`src/rtl/cs_stats_reader.sv`:
```
// Reads NUM_WORDS statistics counters from a peripheral responder by writing a word
// index and then reading back the selected counter; each word goes out through a
// valid/ready handshake.
module cs_stats_reader #(
  parameter int                ADDR_W     = 32,
  parameter logic [ADDR_W-1:0] STATS_ADDR = ADDR_W'(32'h0000_0100),
  parameter int                NUM_WORDS  = 6
) (
  input  logic              clock_i,
  input  logic              reset_i,
  input  logic              start_i,
  input  logic              abort_i,
  output logic              req_cs_o,
  output logic              rw_cs_o,
  output logic [ADDR_W-1:0] add_cs_o,
  output logic [31:0]       data_cs_o,
  input  logic [31:0]       data_cs_i,
  output logic [31:0]       word_o,
  output logic [2:0]        word_idx_o,
  output logic              valid_o,
  input  logic              ready_i,
  output logic              busy_o,
  output logic              done_o
);

  typedef enum logic [2:0] {
    S_IDLE = 3'd0,
    S_SEL  = 3'd1,
    S_RD   = 3'd2,
    S_CAP  = 3'd3,
    S_OUT  = 3'd4,
    S_DONE = 3'd5
  } state_t;

  localparam logic [2:0] LAST_IDX = 3'(NUM_WORDS - 1);

  state_t            state_reg, state_next;
  logic [2:0]        idx_reg, idx_next;

  logic              req_next;
  logic              rw_next;
  logic [ADDR_W-1:0] add_next;
  logic [31:0]       data_next;
  logic              valid_next;
  logic              busy_next;
  logic              done_next;
  logic              capture;

  // State register
  always_ff @(posedge clock_i) begin
    if (reset_i) begin
      state_reg <= S_IDLE;
      idx_reg   <= 3'd0;
    end else begin
      state_reg <= state_next;
      idx_reg   <= idx_next;
    end
  end

  // Next-state logic; abort drops straight to IDLE since SEL and RD are single-cycle
  // bus transfers that are already complete by the edge that sees the abort.
  always_comb begin
    state_next = state_reg;
    idx_next   = idx_reg;
    case (state_reg)
      S_IDLE: begin
        if (start_i) begin
          idx_next   = 3'd0;
          state_next = S_SEL;
        end
      end
      S_SEL:  state_next = abort_i ? S_IDLE : S_RD;
      S_RD:   state_next = abort_i ? S_IDLE : S_CAP;
      S_CAP:  state_next = abort_i ? S_IDLE : S_OUT;
      S_OUT: begin
        if (abort_i) begin
          state_next = S_IDLE;
        end else if (ready_i) begin
          if (idx_reg < LAST_IDX) begin
            idx_next   = idx_reg + 3'd1;
            state_next = S_SEL;
          end else begin
            state_next = S_DONE;
          end
        end
      end
      S_DONE:  state_next = S_IDLE;
      default: state_next = S_IDLE;
    endcase
  end

  // Output decode from the upcoming state so the registered outputs line up with it
  always_comb begin
    req_next   = (state_next == S_SEL) || (state_next == S_RD);
    rw_next    = (state_next == S_SEL);
    add_next   = req_next ? STATS_ADDR : '0;
    data_next  = (state_next == S_SEL) ? {29'b0, idx_next} : 32'd0;
    valid_next = (state_next == S_OUT);
    busy_next  = (state_next != S_IDLE);
    done_next  = (state_next == S_DONE);
    capture    = (state_reg == S_CAP) && (state_next == S_OUT);
  end

  always_ff @(posedge clock_i) begin
    if (reset_i) begin
      req_cs_o   <= 1'b0;
      rw_cs_o    <= 1'b0;
      add_cs_o   <= '0;
      data_cs_o  <= 32'd0;
      word_o     <= 32'd0;
      word_idx_o <= 3'd0;
      valid_o    <= 1'b0;
      busy_o     <= 1'b0;
      done_o     <= 1'b0;
    end else begin
      req_cs_o   <= req_next;
      rw_cs_o    <= rw_next;
      add_cs_o   <= add_next;
      data_cs_o  <= data_next;
      valid_o    <= valid_next;
      busy_o     <= busy_next;
      done_o     <= done_next;
      if (capture) begin
        word_o     <= data_cs_i;
        word_idx_o <= idx_reg;
      end
    end
  end

endmodule
```
`config.mk`:
```
export PLATFORM = asap7
export DESIGN_NAME = cs_stats_reader
export DESIGN_NICKNAME = d
export VERILOG_FILES = /design/src/rtl/cs_stats_reader.sv
export SDC_FILE = /design/constraint.sdc
export NUM_CORES = 1
export LEC_CHECK = 0
export BUFFER_PORTS_ARGS = -buffer_cell BUFx2_ASAP7_75t_R
export CAP_MARGIN = 20
export CORE_UTILIZATION = 30
export CORNER = TC
export CTS_CLUSTER_DIAMETER = 25
export DETAILED_ROUTE_END_ITERATION = 6
export PLACE_DENSITY = 0.56
export SLEW_MARGIN = 5
export SYNTH_ARGS = -nofsm -noshare
export SYNTH_HDL_FRONTEND = slang
export SYNTH_SLANG_ARGS = --single-unit
export TNS_END_PERCENT = 10
```
`constraint.sdc`:
```
# times in ps, capacitances in fF
create_clock -name clock_i -period 550 [get_ports clock_i]
set_input_delay 0 -clock clock_i [delete_from_list [all_inputs] [get_ports clock_i]]
set_output_delay 0 -clock clock_i [all_outputs]
set_load 5 [all_outputs]
```
======== After elaboration in Yosys (flattened, before gate mapping) ========
Index checks and enable logic that the tools add are counted.
word-level totals
  register bits after elaboration ......... 110
  bits of input ports ..................... 37
  output and inout port bits .............. 104
  word-level logic and storage cells ...... 42
operators by class
  $add $sub $neg .......................... 1
  magnitude comparators ................... 1
  equality and inequality tests ........... 8
  mux-type cells .......................... 14
  bitwise logic cells ..................... 1
  reduce and logical (&&, ||, !) cells .... 5
operator list
  cell                   number
  $mux W3                9
  $pmux W3 S5            1
  $eq A3 B2 Y1 const B   3
  $eq A3 B3 Y1 const B   3
  $mux W9                1
  $eq A3 B1 Y1 const B   2
  $pmux W3 S2            1
  $mux W2                2
  $add A3 B1 Y3 const B  1
  $logic_not A3 Y1       1
  $lt A3 B3 Y1 const B   1
  $reduce_bool A3 Y1     1
  $reduce_or A2 Y1       1
  $logic_and A1 B1 Y1    1
  $logic_or A1 B1 Y1     1
  $not A1 Y1             1

======== Longest topological paths before layout ========
Gate-level depths: netlist (run 1).
  depth in word-level cells ............... 8
  mapped depth ............................ 8
  mapped depth without buffers ............ 5

======== Worst setup path before layout (run 1) ========
No wires, ideal clock.
  path kind ............................... register -> register
  from .................................... register state_reg[2]
  to ...................................... register word_idx_o[0]
  library setup time ...................... 20.1 ps
  data arrival time ....................... 224.0 ps
  data required time ...................... 529.9 ps
  path slack .............................. 305.9 ps
  cell stages (with the launch flop) ...... 9
  buffers on the path ..................... 3
  clock period less this slack ............ 244.1 ps
  cells stage by stage .................... DFFHQNx1 -> BUFx6f -> INVx2 -> OR2x2 -> OR3x1 -> BUFx3 -> BUFx4f -> NAND2x1 -> OA211x2
between the ends
  word-level cells in the longest chain between the ends .. 5
  elaborated cells between the ends (all ways) .. 11
  classes of those cells .................. eq/ne: 5; mux: 4; reduce/logical: 2
RTL lines
  item                    RTL line  RTL
  start, declared         37        state_t state_reg, state_next;
  start signal, assigned  55        state_reg <= state_next;
  $mux W3                 78        end else if (ready_i) begin
  $mux W3                 76        if (abort_i) begin
  $pmux W3 S5             65        case (state_reg)
  $eq A3 B3 Y1            101       capture = (state_reg == S_CAP) && (state_next == S_OUT);
  $logic_and A1 B1 Y1 *   101
  end signal, assigned    125       word_idx_o <= idx_reg;
  end, declared           19        output logic [2:0] word_idx_o,
Mark *: on every way between the ends. The rest lies on a longest branch, timed or not.
A chain may end at the register's enable or synchronous reset.

======== Final worst setup path (run 1) ========
  from .................................... register state_reg[2]
  to ...................................... register word_o[8]
between the ends
  word-level cells in the longest chain between the ends .. 5
  elaborated cells between the ends (all ways) .. 11
  classes of those cells .................. eq/ne: 5; mux: 4; reduce/logical: 2
RTL lines
  item                   RTL line  RTL
  $mux W3                78
  $mux W3                76
  $pmux W3 S5            65
  $eq A3 B3 Y1           101
  $logic_and A1 B1 Y1 *  101
  end signal, assigned   124       word_o <= data_cs_i;
  end, declared          18        output logic [31:0] word_o,
Marks and branches as above.

==> results by group, run 1 <==
Cells and area
  • Max reg flops: 32
  • # fillers: 562
  • Biggest register: word_o
  • Fin cells: ~510
  • Antenna diodes: 0
  • Nets: ~470
  • Layout cell share with drive strength beyond 1: between 40% and 50%
  • Sequential cell area: 14.29 sq um
  • P&R area growth vs syn: 29.71%
  • Multi-input logic area: roughly 12 sq um
  • Fin util: about two fifths

STA
  • Final min period: approximately 290 ps
  • Worst slew pin tran: between 200 and 250 ps
  • Unrepaired setup endpoints after global routing: no
  • Slew Viols, Final: 0
  • Fin Setup TNS: 0 ps
  • Clock skew: 3.460 ps
  • Final worst slack: 259.0 ps
  • Endpoints failing setup: 0
  • Slew HR: roughly 34%
  • Tcrit/Tclk final: 52.90%
  • Hold Fails Final Rpt: 0
  • Fmax: ~3400 MHz

Clocking
  • Clock transition at path regs: around 27 ps
  • Post_cts resized: 0
  • TritonCTS clock tree: built
  • Clk Latency, worst-skew pair: 57 ps
  • Inserted Clock Buffers: 5
  • Clock sinks: between 40 and 50
  • Clock root buffer: BUFx4
  • Setup Buffers After CTS: 0
  • Bufs on Longest Clock Path: 2
  • H-tree depth: 2

Global route
  • Tot GR Track Use: ~5%
  • Number of global-route vias before repair: 2491
  • Total grt overflow: 0
  • Pin count of the biggest net entering global routing: 39
  • Global-route wire length before repair: about 1.1 mm

Route
  • First DRT Iteration DRCs: 25
  • DRC Markers: 0
  • DR vias: approximately 2600
  • Post-Route WL: between 600 and 700 microns
  • Routed Antenna Nets: 0
  • DR vias/cell: 5.016
  • Drt first pass iters: 3
  • WL/cell: about 1.3 microns

Floorplanning
  • Core ar.: around 110 sq um
  • Die Wd: roughly 13 microns
  • Rows: 39
  • Num ports: 141
  • Full die area: 162.3 sq um
  • Die H: approximately 13 microns
  • Initial Util: between 30% and 40%

Yosys
  • Yosys top cell area share: 41.30%
  • Ys async rst share: 0%
  • FF+latch count, synth: 49
  • Cell count after synthesis: ~300
  • Area leader, netlist: DFFHQNx1
  • Seq/Total Area, Yosys: 41.30%
  • Syn Area/Cell: about 0.12 sq um
  • Synth top cells by count: BUFx2, INVx1, DFFHQNx1
  • YS warnings: 1
  • Distinct cells, synth: 29
  • Synth Cell Area: approximately 35 sq um
  • Ranking of synthesized cells by area: DFFHQNx1, BUFx2, OA211x2
  • Top FF cell, synth: DFFHQNx1
  • Most frequent cell after synthesis: BUFx2

Pwr
  • Clock group share of total power: between 20 and 30%
  • VDD IR-drop max: roughly 1300 uV
  • Int Power: 0.1431 mW
  • Switching portion of total power: 29.19%
  • Combinational share of power: a little under a fifth
  • Reg power frac: 53.4%
  • Pwr Total: around 0.20 mW
  • Cell area power density: 4505 nW/um^2
  • Pleak: around 40 nW
  • NetSw: slightly below 0.06 mW

Place
  • RePlAce Congestion: about 0.50
  • DP HPWL: ~500 microns
  • IO Port Bufs: 80
  • Pre-CTS setup slack: between 200 and 300 ps
  • Cell count after placement: about 430

Critical path
  • Crit start category: register
  • Setup crit start: state_reg[2]
  • Worst EP required: approximately 600 ps
  • Setup CP Type: reg2reg
  • Maximum fanout along the worst path: 38
  • Setup crit end kind: register
  • Reg2reg start: state_reg[2]
  • Critical Path AT: 335 ps

Run
  • Max_cap viols: 0

Hold path
  • Beginning of the worst hold path: reset_i
  • Hold Path Class: in2reg

Outcome
  • Status: complete, no violations
stage by stage:
step	cell area [sq um]	hold WS, ps
3_5_place_dp	39.07	32.76
4_1_cts	44.88	1.550
6_report	44.88	2.228
3_3_place_gp	39.07	33.16
2_1_floorplan	37.18	15.57
5_1_grt	44.88	1.358
per-layer routing:
metal	GRT usage, %	wire [microns]	vias to the layer above
M7	0	0	-
M6	0	0	0
M5	2.168	46	0
M4	2.637	79	77
M3	8.782	279	182
M2	10.94	267	1231
M1	-	-	1063
cell type report:
type                            count  area share (%)
Multi-Input combinational cell    112           25.93
Sequential cell                    49           31.84
Clock inverter                      1          0.1624
Tie cell                           60           5.848
Tap cell                           78           5.068
Inverter                           51           5.003
Timing Repair Buffer              151           24.59
Clock buffer                        7           1.559
worst max-delay path, stage by stage, from the launching register on:
cell and delay (ps):
DFFHQNx1 83, INVx2 20, OR2x2 28, OR3x1 32
BUFx3 48, NAND2x1 24, OA211x2 30
kinds of logic (layout without fill, tap and decap cells):
| family | Yosys count | count (layout) | synth area share [%] |
|---|---|---|---|
| buf+inv | 130 | 210 | 24.95 |
| simple gates | 62 | 62 | 16.35 |
| compound gates | 49 | 49 | 16.81 |
| flops | 49 | 49 | 41.30 |
| other cells | 1 | 60 | 0.1264 |
| xor+xnor | 1 | 1 | 0.4635 |
cells in the final DEF, fill, tap and decap left out, drive strengths merged:
cell / netlist / routed
AND2: 4 / 4
AO211: 1 / 1
OA22: 1 / 1
OR3: 5 / 5
INV: 51 / 52
DFFHQN: 49 / 49
NAND2: 40 / 40
AND4: 1 / 1
AOI21: 2 / 2
NOR2: 7 / 7
OR5: 1 / 1
AO21: 2 / 2
BUF: 79 / 158
OA211: 37 / 37
OR2: 1 / 1
OR4: 1 / 1
XNOR2: 1 / 1
TIELO: 1 / 60
AND3: 2 / 2
AOI211: 1 / 1
OA21: 3 / 3
OAI21: 2 / 2
final timing paths:
kind,end,slack (ps),cells after the start
max reg2reg,word_o[8],259,6
min,state_reg[0],2,4
max,word_o[8],259,6
min reg2reg,word_o[0],82,2
power groups by stage:
stage,clock [mW],combinational (mW),sequential (mW)
floorplan,0,0.0330,0.112
global placement,0,0.0302,0.113
detailed placement,0,0.0301,0.113
CTS,0.0577,0.0383,0.108
global route,0.0602,0.0403,0.108
finish,0.0556,0.0385,0.108
repair_timing:
| action | 4_1_cts | 5_1_grt |
|---|---|---|
| endpoints found under the setup margin | 0 | 0 |
| hold endpoints to repair | 45 | 0 |
| hold buffers | 69 | 0 |
Note: power is estimated with default switching activity, not from simulation.
==> run 2: changes to the inputs <==
--- a/config.mk
+++ b/config.mk
@@ -5,13 +5,14 @@
 export SDC_FILE = /design/constraint.sdc
 export NUM_CORES = 1
 export LEC_CHECK = 0
+export ABC_AREA = 1
 export BUFFER_PORTS_ARGS = -buffer_cell BUFx2_ASAP7_75t_R
 export CAP_MARGIN = 20
 export CORE_UTILIZATION = 30
 export CORNER = TC
 export CTS_CLUSTER_DIAMETER = 25
 export DETAILED_ROUTE_END_ITERATION = 6
-export PLACE_DENSITY = 0.56
+export PLACE_DENSITY = 0.58
 export SLEW_MARGIN = 5
 export SYNTH_ARGS = -nofsm -noshare
 export SYNTH_HDL_FRONTEND = slang
==> constraint.sdc (replaced) <==
# times in ps, capacitances in fF
create_clock -name clock_i -period 240 [get_ports clock_i]
set_input_delay 0 -clock clock_i [delete_from_list [all_inputs] [get_ports clock_i]]
set_output_delay 0 -clock clock_i [all_outputs]
set_load 5 [all_outputs]
==> run 2 against run 1 <==
Against the previous run: combinational power rose to 2.6 times the previous value; total power up 120%; largest power group unchanged; clock skew up 2.5 ps; largest cell class unchanged; register-to-register slack worse by 250 ps.
==> results by group, run 2 <==
Critical path
  • Setup crit end kind: register (unchanged)
  • FF-to-FF setup slack: 9 ps (was 259 ps)
  • Crit start category: register (unchanged)
  • Critical Path AT: 278 ps (was 335 ps)
  • CP delay by family, top: flip-flops (was simple AND/OR/NAND/NOR gates)
  • Crit. path cell count: 5 (was 6)
  • Reg2reg start: state_reg[2] (unchanged)
  • R2r endpoint: word_o[26] (was word_o[8])
  • Worst EP required: 287 ps (was 594 ps)
  • Maximum fanout along the worst path: 16 (was 38)
  • Register-to-Register Path Depth: 5 (was 6)
  • Setup crit start: state_reg[2] (unchanged)
  • Setup CP Type: reg2reg (unchanged)
  • Slowest CP cell: DFFHQNx2 (was DFFHQNx1)
  • Crit-path max cell delay: 81 ps (was 83 ps)
  • Worst setup path end: word_o[26] (was word_o[8])
  • Buf/Inv on CP: 2 (unchanged)
  • CP cell instances: NAND3x2 -> NOR2x2 -> INVx2 -> BUFx6f -> OA21x2 (was INVx2 -> OR2x2 -> OR3x1 -> BUFx3 -> NAND2x1 -> OA211x2)

Cells and area
  • Commonest cells after routing, fill and taps aside: BUFx2, OA21x2, TIELOx1 (was BUFx2, TIELOx1, INVx1)
  • Nets: 517 (was 467)
  • Fin util: 43.28% (was 39.86%)
  • Layout cell share with drive strength beyond 1: 58.63% (was 48.72%)
  • Antenna diodes: 0 (unchanged)
  • Max reg flops: 32 (unchanged)
  • Biggest register: word_o (unchanged)
  • Final instance area: 48.23 sq um (was 44.88 sq um)
  • Leading cell type in the layout, fill and taps excluded: BUFx2 (unchanged)
  • P&R area growth vs syn: 41.43% (was 29.71%)

Pwr
  • Switching portion of total power: 30.21% (was 29.19%)
  • Int Power: 0.3162 mW (was 0.1431 mW)
  • Combinational share of power: 22.3% (was 19.1%)
  • Pleak: 46.68 nW (was 40.25 nW)
  • Cell area power density: 9396 nW/um^2 (was 4505 nW/um^2)
  • Clock group share of total power: 23.7% (was 27.5%)
  • VDD IR-drop max: 3928 uV (was 1348 uV)
  • NetSw: 0.1369 mW (was 0.05902 mW)
  • Reg power frac: 54.0% (was 53.4%)

Yosys
  • Top FF cell, synth: DFFHQNx1 (unchanged)
  • Most frequent cell after synthesis: OA21x2 (was BUFx2)
  • Ranking of synthesized cells by area: DFFHQNx1, OA21x2, BUFx2 (was DFFHQNx1, BUFx2, OA211x2)
  • Synth top cells by count: OA21x2, BUFx2, INVx1 (was BUFx2, INVx1, DFFHQNx1)
  • Syn Area/Cell: 0.1148 sq um (was 0.1185 sq um)
  • Cell count after synthesis: 297 (was 292)
  • Distinct cells, synth: 19 (was 29)
  • FF+latch count, synth: 49 (unchanged)
  • Synth Cell Area: 34.10 sq um (was 34.60 sq um)
  • YS warnings: 1 (unchanged)
  • Seq/Total Area, Yosys: 41.90% (was 41.30%)
  • Ys async rst share: 0% (unchanged)
  • Area leader, netlist: DFFHQNx1 (unchanged)
  • Yosys top cell area share: 41.90% (was 41.30%)

Clocking
  • H-tree depth: 2 (unchanged)
  • Clock sinks: 49 (unchanged)
  • Setup Buffers After CTS: 0 (unchanged)
  • Clk Latency, worst-skew pair: 57 ps (about the same)
  • TritonCTS clock tree: built (unchanged)
  • Clock root buffer: BUFx2 (was BUFx4)
  • Inserted Clock Buffers: 5 (unchanged)
  • Bufs on Longest Clock Path: 2 (unchanged)
  • Clock transition at path regs: 44 ps (was 27 ps)

Floorplanning
  • Die H: 12.66 microns (was 12.74 microns)
  • Initial Util: 30.60% (was 30.73%)
  • Die Wd: 12.66 microns (was 12.74 microns)
  • Num ports: 141 (unchanged)
  • Rows: 39 (unchanged)
  • Full die area: 160.3 sq um (was 162.3 sq um)
  • Core ar.: 111.5 sq um (was 112.6 sq um)

Run
  • Max_cap viols: 0 (unchanged)

Outcome
  • Status: complete, no violations (unchanged)

STA
  • Fin Setup TNS: 0 ps (unchanged)
  • Final worst slack: 8.849 ps (was 259.0 ps)
  • Worst hold slack: 1.828 ps (was 2.228 ps)
  • Clock skew: 5.917 ps (was 3.460 ps)
  • Endpoints failing setup: 0 (unchanged)
  • Tcrit/Tclk final: 96.31% (was 52.90%)
  • Fmax: 4326 MHz (was 3437 MHz)
  • Hold Fails Final Rpt: 0 (unchanged)
  • Final min period: 231.2 ps (was 291.0 ps)
  • Worst slew pin tran: 73.42 ps (was 212.4 ps)
  • Unrepaired setup endpoints after global routing: no (unchanged)
  • Slew Viols, Final: 0 (unchanged)
  • Slew HR: 77.06% (was 33.62%)

Global route
  • Tot GR Track Use: 5.993% (was 4.950%)
  • Total grt overflow: 0 (unchanged)
  • Number of global-route vias before repair: 2916 (was 2491)
  • Global-route wire length before repair: 1.261 mm (was 1.071 mm)
  • Pin count of the biggest net entering global routing: 27 (was 39)

Route
  • First DRT Iteration DRCs: 28 (was 25)
  • DR vias/cell: 5.039 (was 5.016)
  • Routed Antenna Nets: 0 (unchanged)
  • WL/cell: 1.428 microns (was 1.320 microns)
  • Drt first pass iters: 2 (was 3)
  • DRC Markers: 0 (unchanged)
  • Post-Route WL: 798 microns (was 672 microns)
  • DR vias: 2817 (was 2553)

Place
  • IO Port Bufs: 80 (unchanged)
  • RePlAce Congestion: 0.5181 (was 0.5000)
  • Post-DP Area: 40.18 sq um (was 39.07 sq um)
  • Pre-CTS setup slack: 7.269 ps (was 263.4 ps)
  • DP HPWL: 534.8 microns (was 500.1 microns)

Hold path
  • Hold Path Class: in2reg (unchanged)
==> run 2: worst min-delay path by stage <==
stage | start | end | slack [ps] | depth (start not counted)
2_1_floorplan | data_cs_i[0] | word_o[0] | 11 | 1
3_3_place_gp | reset_i | add_cs_o[8] | 23 | 2
3_5_place_dp | reset_i | add_cs_o[8] | 24 | 2
4_1_cts | ready_i | idx_reg[1] | 0.2 | 6
5_1_grt | data_cs_i[9] | word_o[9] | 3 | 5
6_report | ready_i | idx_reg[1] | 2 | 6
==> run 2: timing repair <==
| action | 4_1_cts | 5_1_grt |
|---|---|---|
| endpoints found under the setup margin | 0 | 20 |
| endpoints found under the hold margin | 40 | 1 |
| resized for setup | 0 | 2 |
| hold buffers | 101 | 1 |
==> run 2: cells by family after synthesis <==
kind of cell / after synthesis / synth area share, %
other: 1 / 0.1283
AND/OR/NAND/NOR: 35 / 10.22
flip-flops: 49 / 41.90
AO/OA/AOI/OAI: 80 / 24.24
buffers and inverters: 132 / 23.51
==> run 2: power by group through the flow <==
stage / clock network (mW) / registers [mW] / logic, mW
after global routing: 0.118 / 0.245 / 0.105
after global placement: 0 / 0.256 / 0.0723
after floorplan: 0 / 0.256 / 0.0734
final: 0.107 / 0.245 / 0.101
after CTS: 0.112 / 0.245 / 0.0996
after detailed placement: 0 / 0.256 / 0.0722
==> run 2: per-layer routing <==
| layer | part of all wire (%) | track usage (%) | up-vias | routed length (microns) |
|---|---|---|---|---|
| M7 | 0 | 0 | - | 0 |
| M6 | 0 | 0 | 0 | 0 |
| M5 | 6.4 | 2.687 | 0 | 51 |
| M4 | 13 | 3.067 | 82 | 100 |
| M3 | 45 | 12.02 | 193 | 359 |
| M2 | 36 | 11.64 | 1392 | 286 |
| M1 | - | - | 1150 | - |
==> run 2: final cells by class <==
type / count / area [sq um]
clock buffers: 8 / 0.5832
well taps: 78 / 2.274
fillers: 571 / 63.22
inverters: 60 / 2.683
flip-flops and latches: 49 / 14.32
multi-input cells: 115 / 11.75
tie cells: 60 / 2.624
repair buffers: 189 / 14.00
==> run 2: worst register-to-register path: cells and delay by family, from the launching register on <==
kind | cells | stage delay [ps]
AO/OA/AOI/OAI | 1 | 33
buffers and inverters | 2 | 52
flip-flops | 1 | 81
AND/OR/NAND/NOR | 2 | 55
==> run 2: per-stage QoR <==
stage,power [mW],instances
floorplan,0.3296,356
global placement,0.3284,449
detailed placement,0.3284,449
CTS,0.4569,558
global route,0.4688,559
finish,0.4532,559
==> run 3: changes to the inputs <==
--- a/config.mk
+++ b/config.mk
@@ -12,7 +12,7 @@
 export CORNER = TC
 export CTS_CLUSTER_DIAMETER = 25
 export DETAILED_ROUTE_END_ITERATION = 6
-export PLACE_DENSITY = 0.58
+export PLACE_DENSITY = 0.56
 export SLEW_MARGIN = 5
 export SYNTH_ARGS = -nofsm -noshare
 export SYNTH_HDL_FRONTEND = slang
==> constraint.sdc (replaced) <==
# times in ps, capacitances in fF
create_clock -name clock_i -period 250 [get_ports clock_i]
set_input_delay 25 -clock clock_i [delete_from_list [all_inputs] [get_ports clock_i]]
set_output_delay 25 -clock clock_i [all_outputs]
set_load 5 [all_outputs]
==> run 3 against run 2 <==
Against the previous run: fmax decreased by 3.5%; non-clock buffer count decreased by 37; sequential share of layout area rose by 1.2 points; via count shrank 7.9%; global-route usage shrank 0.40 points; register-to-register slack gained 2 ps; worst hold slack gained 4.0 ps; worst setup slack better by 1.6 ps; routed wire length decreased by 8.1%; total power grew 11%; flip-flop and latch count did not move; utilization fell by 1.8 points; critical path type unchanged; critical endpoint is now word_o[31]; largest cell class unchanged.
==> results by group, run 3 (same netlist as run 2, synthesis figures left out) <==
Cells and area
  • Max reg flops: 32 (unchanged)
  • Leading cell type in the layout, fill and taps excluded: BUFx2 (unchanged)
  • Antenna diodes: 0 (unchanged)
  • P&R area growth vs syn: 35.53% (was 41.43%)
  • Nets: 480 (was 517)
  • Layout cell share with drive strength beyond 1: 54.73% (was 58.63%)
  • Fin util: 41.47% (was 43.28%)
  • Biggest register: word_o (unchanged)
  • Commonest cells after routing, fill and taps aside: BUFx2, OA21x2, TIELOx1 (unchanged)
  • Final instance area: 46.22 sq um (was 48.23 sq um)
  • Fin cells: 522 (was 559)

Global route
  • Tot GR Track Use: 5.597% (was 5.993%)
  • Pin count of the biggest net entering global routing: 32 (was 27)
  • Number of global-route vias before repair: 2676 (was 2916)
  • Total grt overflow: 0 (unchanged)
  • Global-route wire length before repair: 1.185 mm (was 1.261 mm)

Place
  • Cell count after placement: 448 (was 449)
  • Pre-CTS setup slack: 15.50 ps (was 7.269 ps)
  • DP HPWL: 535.6 microns (was 534.8 microns)
  • IO Port Bufs: 80 (unchanged)
  • Post-DP Area: 40.10 sq um (was 40.18 sq um)
  • RePlAce Congestion: 0.5143 (was 0.5181)

Critical path
  • Setup CP Type: reg2reg (unchanged)
  • Maximum fanout along the worst path: 21 (was 16)
  • Worst EP required: 297 ps (was 287 ps)
  • Crit start category: register (unchanged)
  • Setup crit end kind: register (unchanged)
  • Critical Path AT: 287 ps (was 278 ps)

STA
  • Final min period: 239.5 ps (was 231.2 ps)
  • Worst hold slack: 5.865 ps (was 1.828 ps)
  • Tcrit/Tclk final: 95.81% (was 96.31%)
  • Worst slew pin tran: 82.24 ps (was 73.42 ps)
  • Final worst slack: 10.48 ps (was 8.849 ps)
  • Clock skew: 7.243 ps (was 5.917 ps)
  • Fmax: 4175 MHz (was 4326 MHz)
  • Slew HR: 74.30% (was 77.06%)
  • Unrepaired setup endpoints after global routing: no (unchanged)
  • Hold Fails Final Rpt: 0 (unchanged)
  • Endpoints failing setup: 0 (unchanged)
  • Fin Setup TNS: 0 ps (unchanged)
  • Slew Viols, Final: 0 (unchanged)

Floorplanning
  • Initial Util: 30.60% (unchanged)
  • Core ar.: 111.5 sq um (unchanged)
  • Full die area: 160.3 sq um (unchanged)
  • Die Wd: 12.66 microns (unchanged)
  • Die H: 12.66 microns (unchanged)
  • Rows: 39 (unchanged)
  • Num ports: 141 (unchanged)

Clocking
  • H-tree depth: 2 (unchanged)
  • Bufs on Longest Clock Path: 2 (unchanged)
  • TritonCTS clock tree: built (unchanged)
  • Clk Latency, worst-skew pair: 60 ps (was 57 ps)
  • Clock transition at path regs: 48 ps (was 44 ps)
  • Setup Buffers After CTS: 0 (unchanged)
  • CTS hold repair buffers: 66 (was 101)
  • Clock sinks: 49 (unchanged)
  • Clock root buffer: BUFx2 (unchanged)
  • Inserted Clock Buffers: 5 (unchanged)
  • Post_cts resized: 0 (unchanged)

Route
  • Drt first pass iters: 3 (was 2)
  • Post-Route WL: 733 microns (was 798 microns)
  • First DRT Iteration DRCs: 32 (was 28)
  • DR vias: 2595 (was 2817)
  • WL/cell: 1.404 microns (was 1.428 microns)
  • DRC Markers: 0 (unchanged)
  • DR vias/cell: 4.971 (was 5.039)
  • Routed Antenna Nets: 0 (unchanged)

Pwr
  • Pwr Total: 0.5038 mW (was 0.4532 mW)
  • Cell area power density: 10900 nW/um^2 (was 9396 nW/um^2)
  • NetSw: 0.1366 mW (was 0.1369 mW)
  • Switching portion of total power: 27.11% (was 30.21%)
  • Pleak: 45.27 nW (was 46.68 nW)
  • Combinational share of power: 17.2% (was 22.3%)
  • Reg power frac: 46.7% (was 54.0%)
  • Clock group share of total power: 36.1% (was 23.7%)
  • VDD IR-drop max: 5225 uV (was 3928 uV)
  • Int Power: 0.3672 mW (was 0.3162 mW)

Run
  • Max_cap viols: 0 (unchanged)

Hold path
  • Hold Path Class: in2reg (unchanged)

Outcome
  • Status: complete, no violations (unchanged)
## run 3: worst paths after layout
path                start    endpoint  slack, ps  depth (start not counted)
max          state_reg[0]  word_o[31]         10                          6
min               reset_i      busy_o          6                          4
max reg2reg  state_reg[0]  word_o[31]         10                          6
min reg2reg    idx_reg[2]  idx_reg[2]         77                          3
## run 3: power by group through the flow
| stage | sequential, mW | clock [mW] | combinational (mW) |
|---|---|---|---|
| global route | 0.235 | 0.193 | 0.0905 |
| detailed placement | 0.246 | 0 | 0.0688 |
| CTS | 0.235 | 0.187 | 0.0860 |
| floorplan | 0.246 | 0 | 0.0704 |
| global placement | 0.246 | 0 | 0.0688 |
| finish | 0.235 | 0.182 | 0.0866 |
## run 3: metal layers
metal  routed length (microns)  vias to the layer above  global-route usage (%)  part of all wire, %
M4                          78                       74                   2.773                   11
M6                           0                        0                       0                    0
M3                         315                      180                   10.45                   43
M2                         288                     1265                   11.83                   39
M1                           -                     1076                       -                    -
M5                          50                        0                   2.586                  6.8
M7                           0                        -                       0                    0
## run 3: cell type report
| class | instances | area [sq um] |
|---|---|---|
| Timing Repair Buffer | 152 | 11.28 |
| Tie cell | 60 | 2.624 |
| Fill cell | 570 | 65.23 |
| Sequential cell | 49 | 14.29 |
| Inverter | 60 | 2.683 |
| Tap cell | 78 | 2.274 |
| Clock buffer | 8 | 1.312 |
| Multi-Input combinational cell | 115 | 11.75 |
## run 3: worst max-delay path, stage by stage (launching register included)
cell and delay (ps):
DFFHQNx1 72, INVx2 22, NAND3x2 17, NOR2x2 19, BUFx3 40, OA21x2 31, OA21x2 21
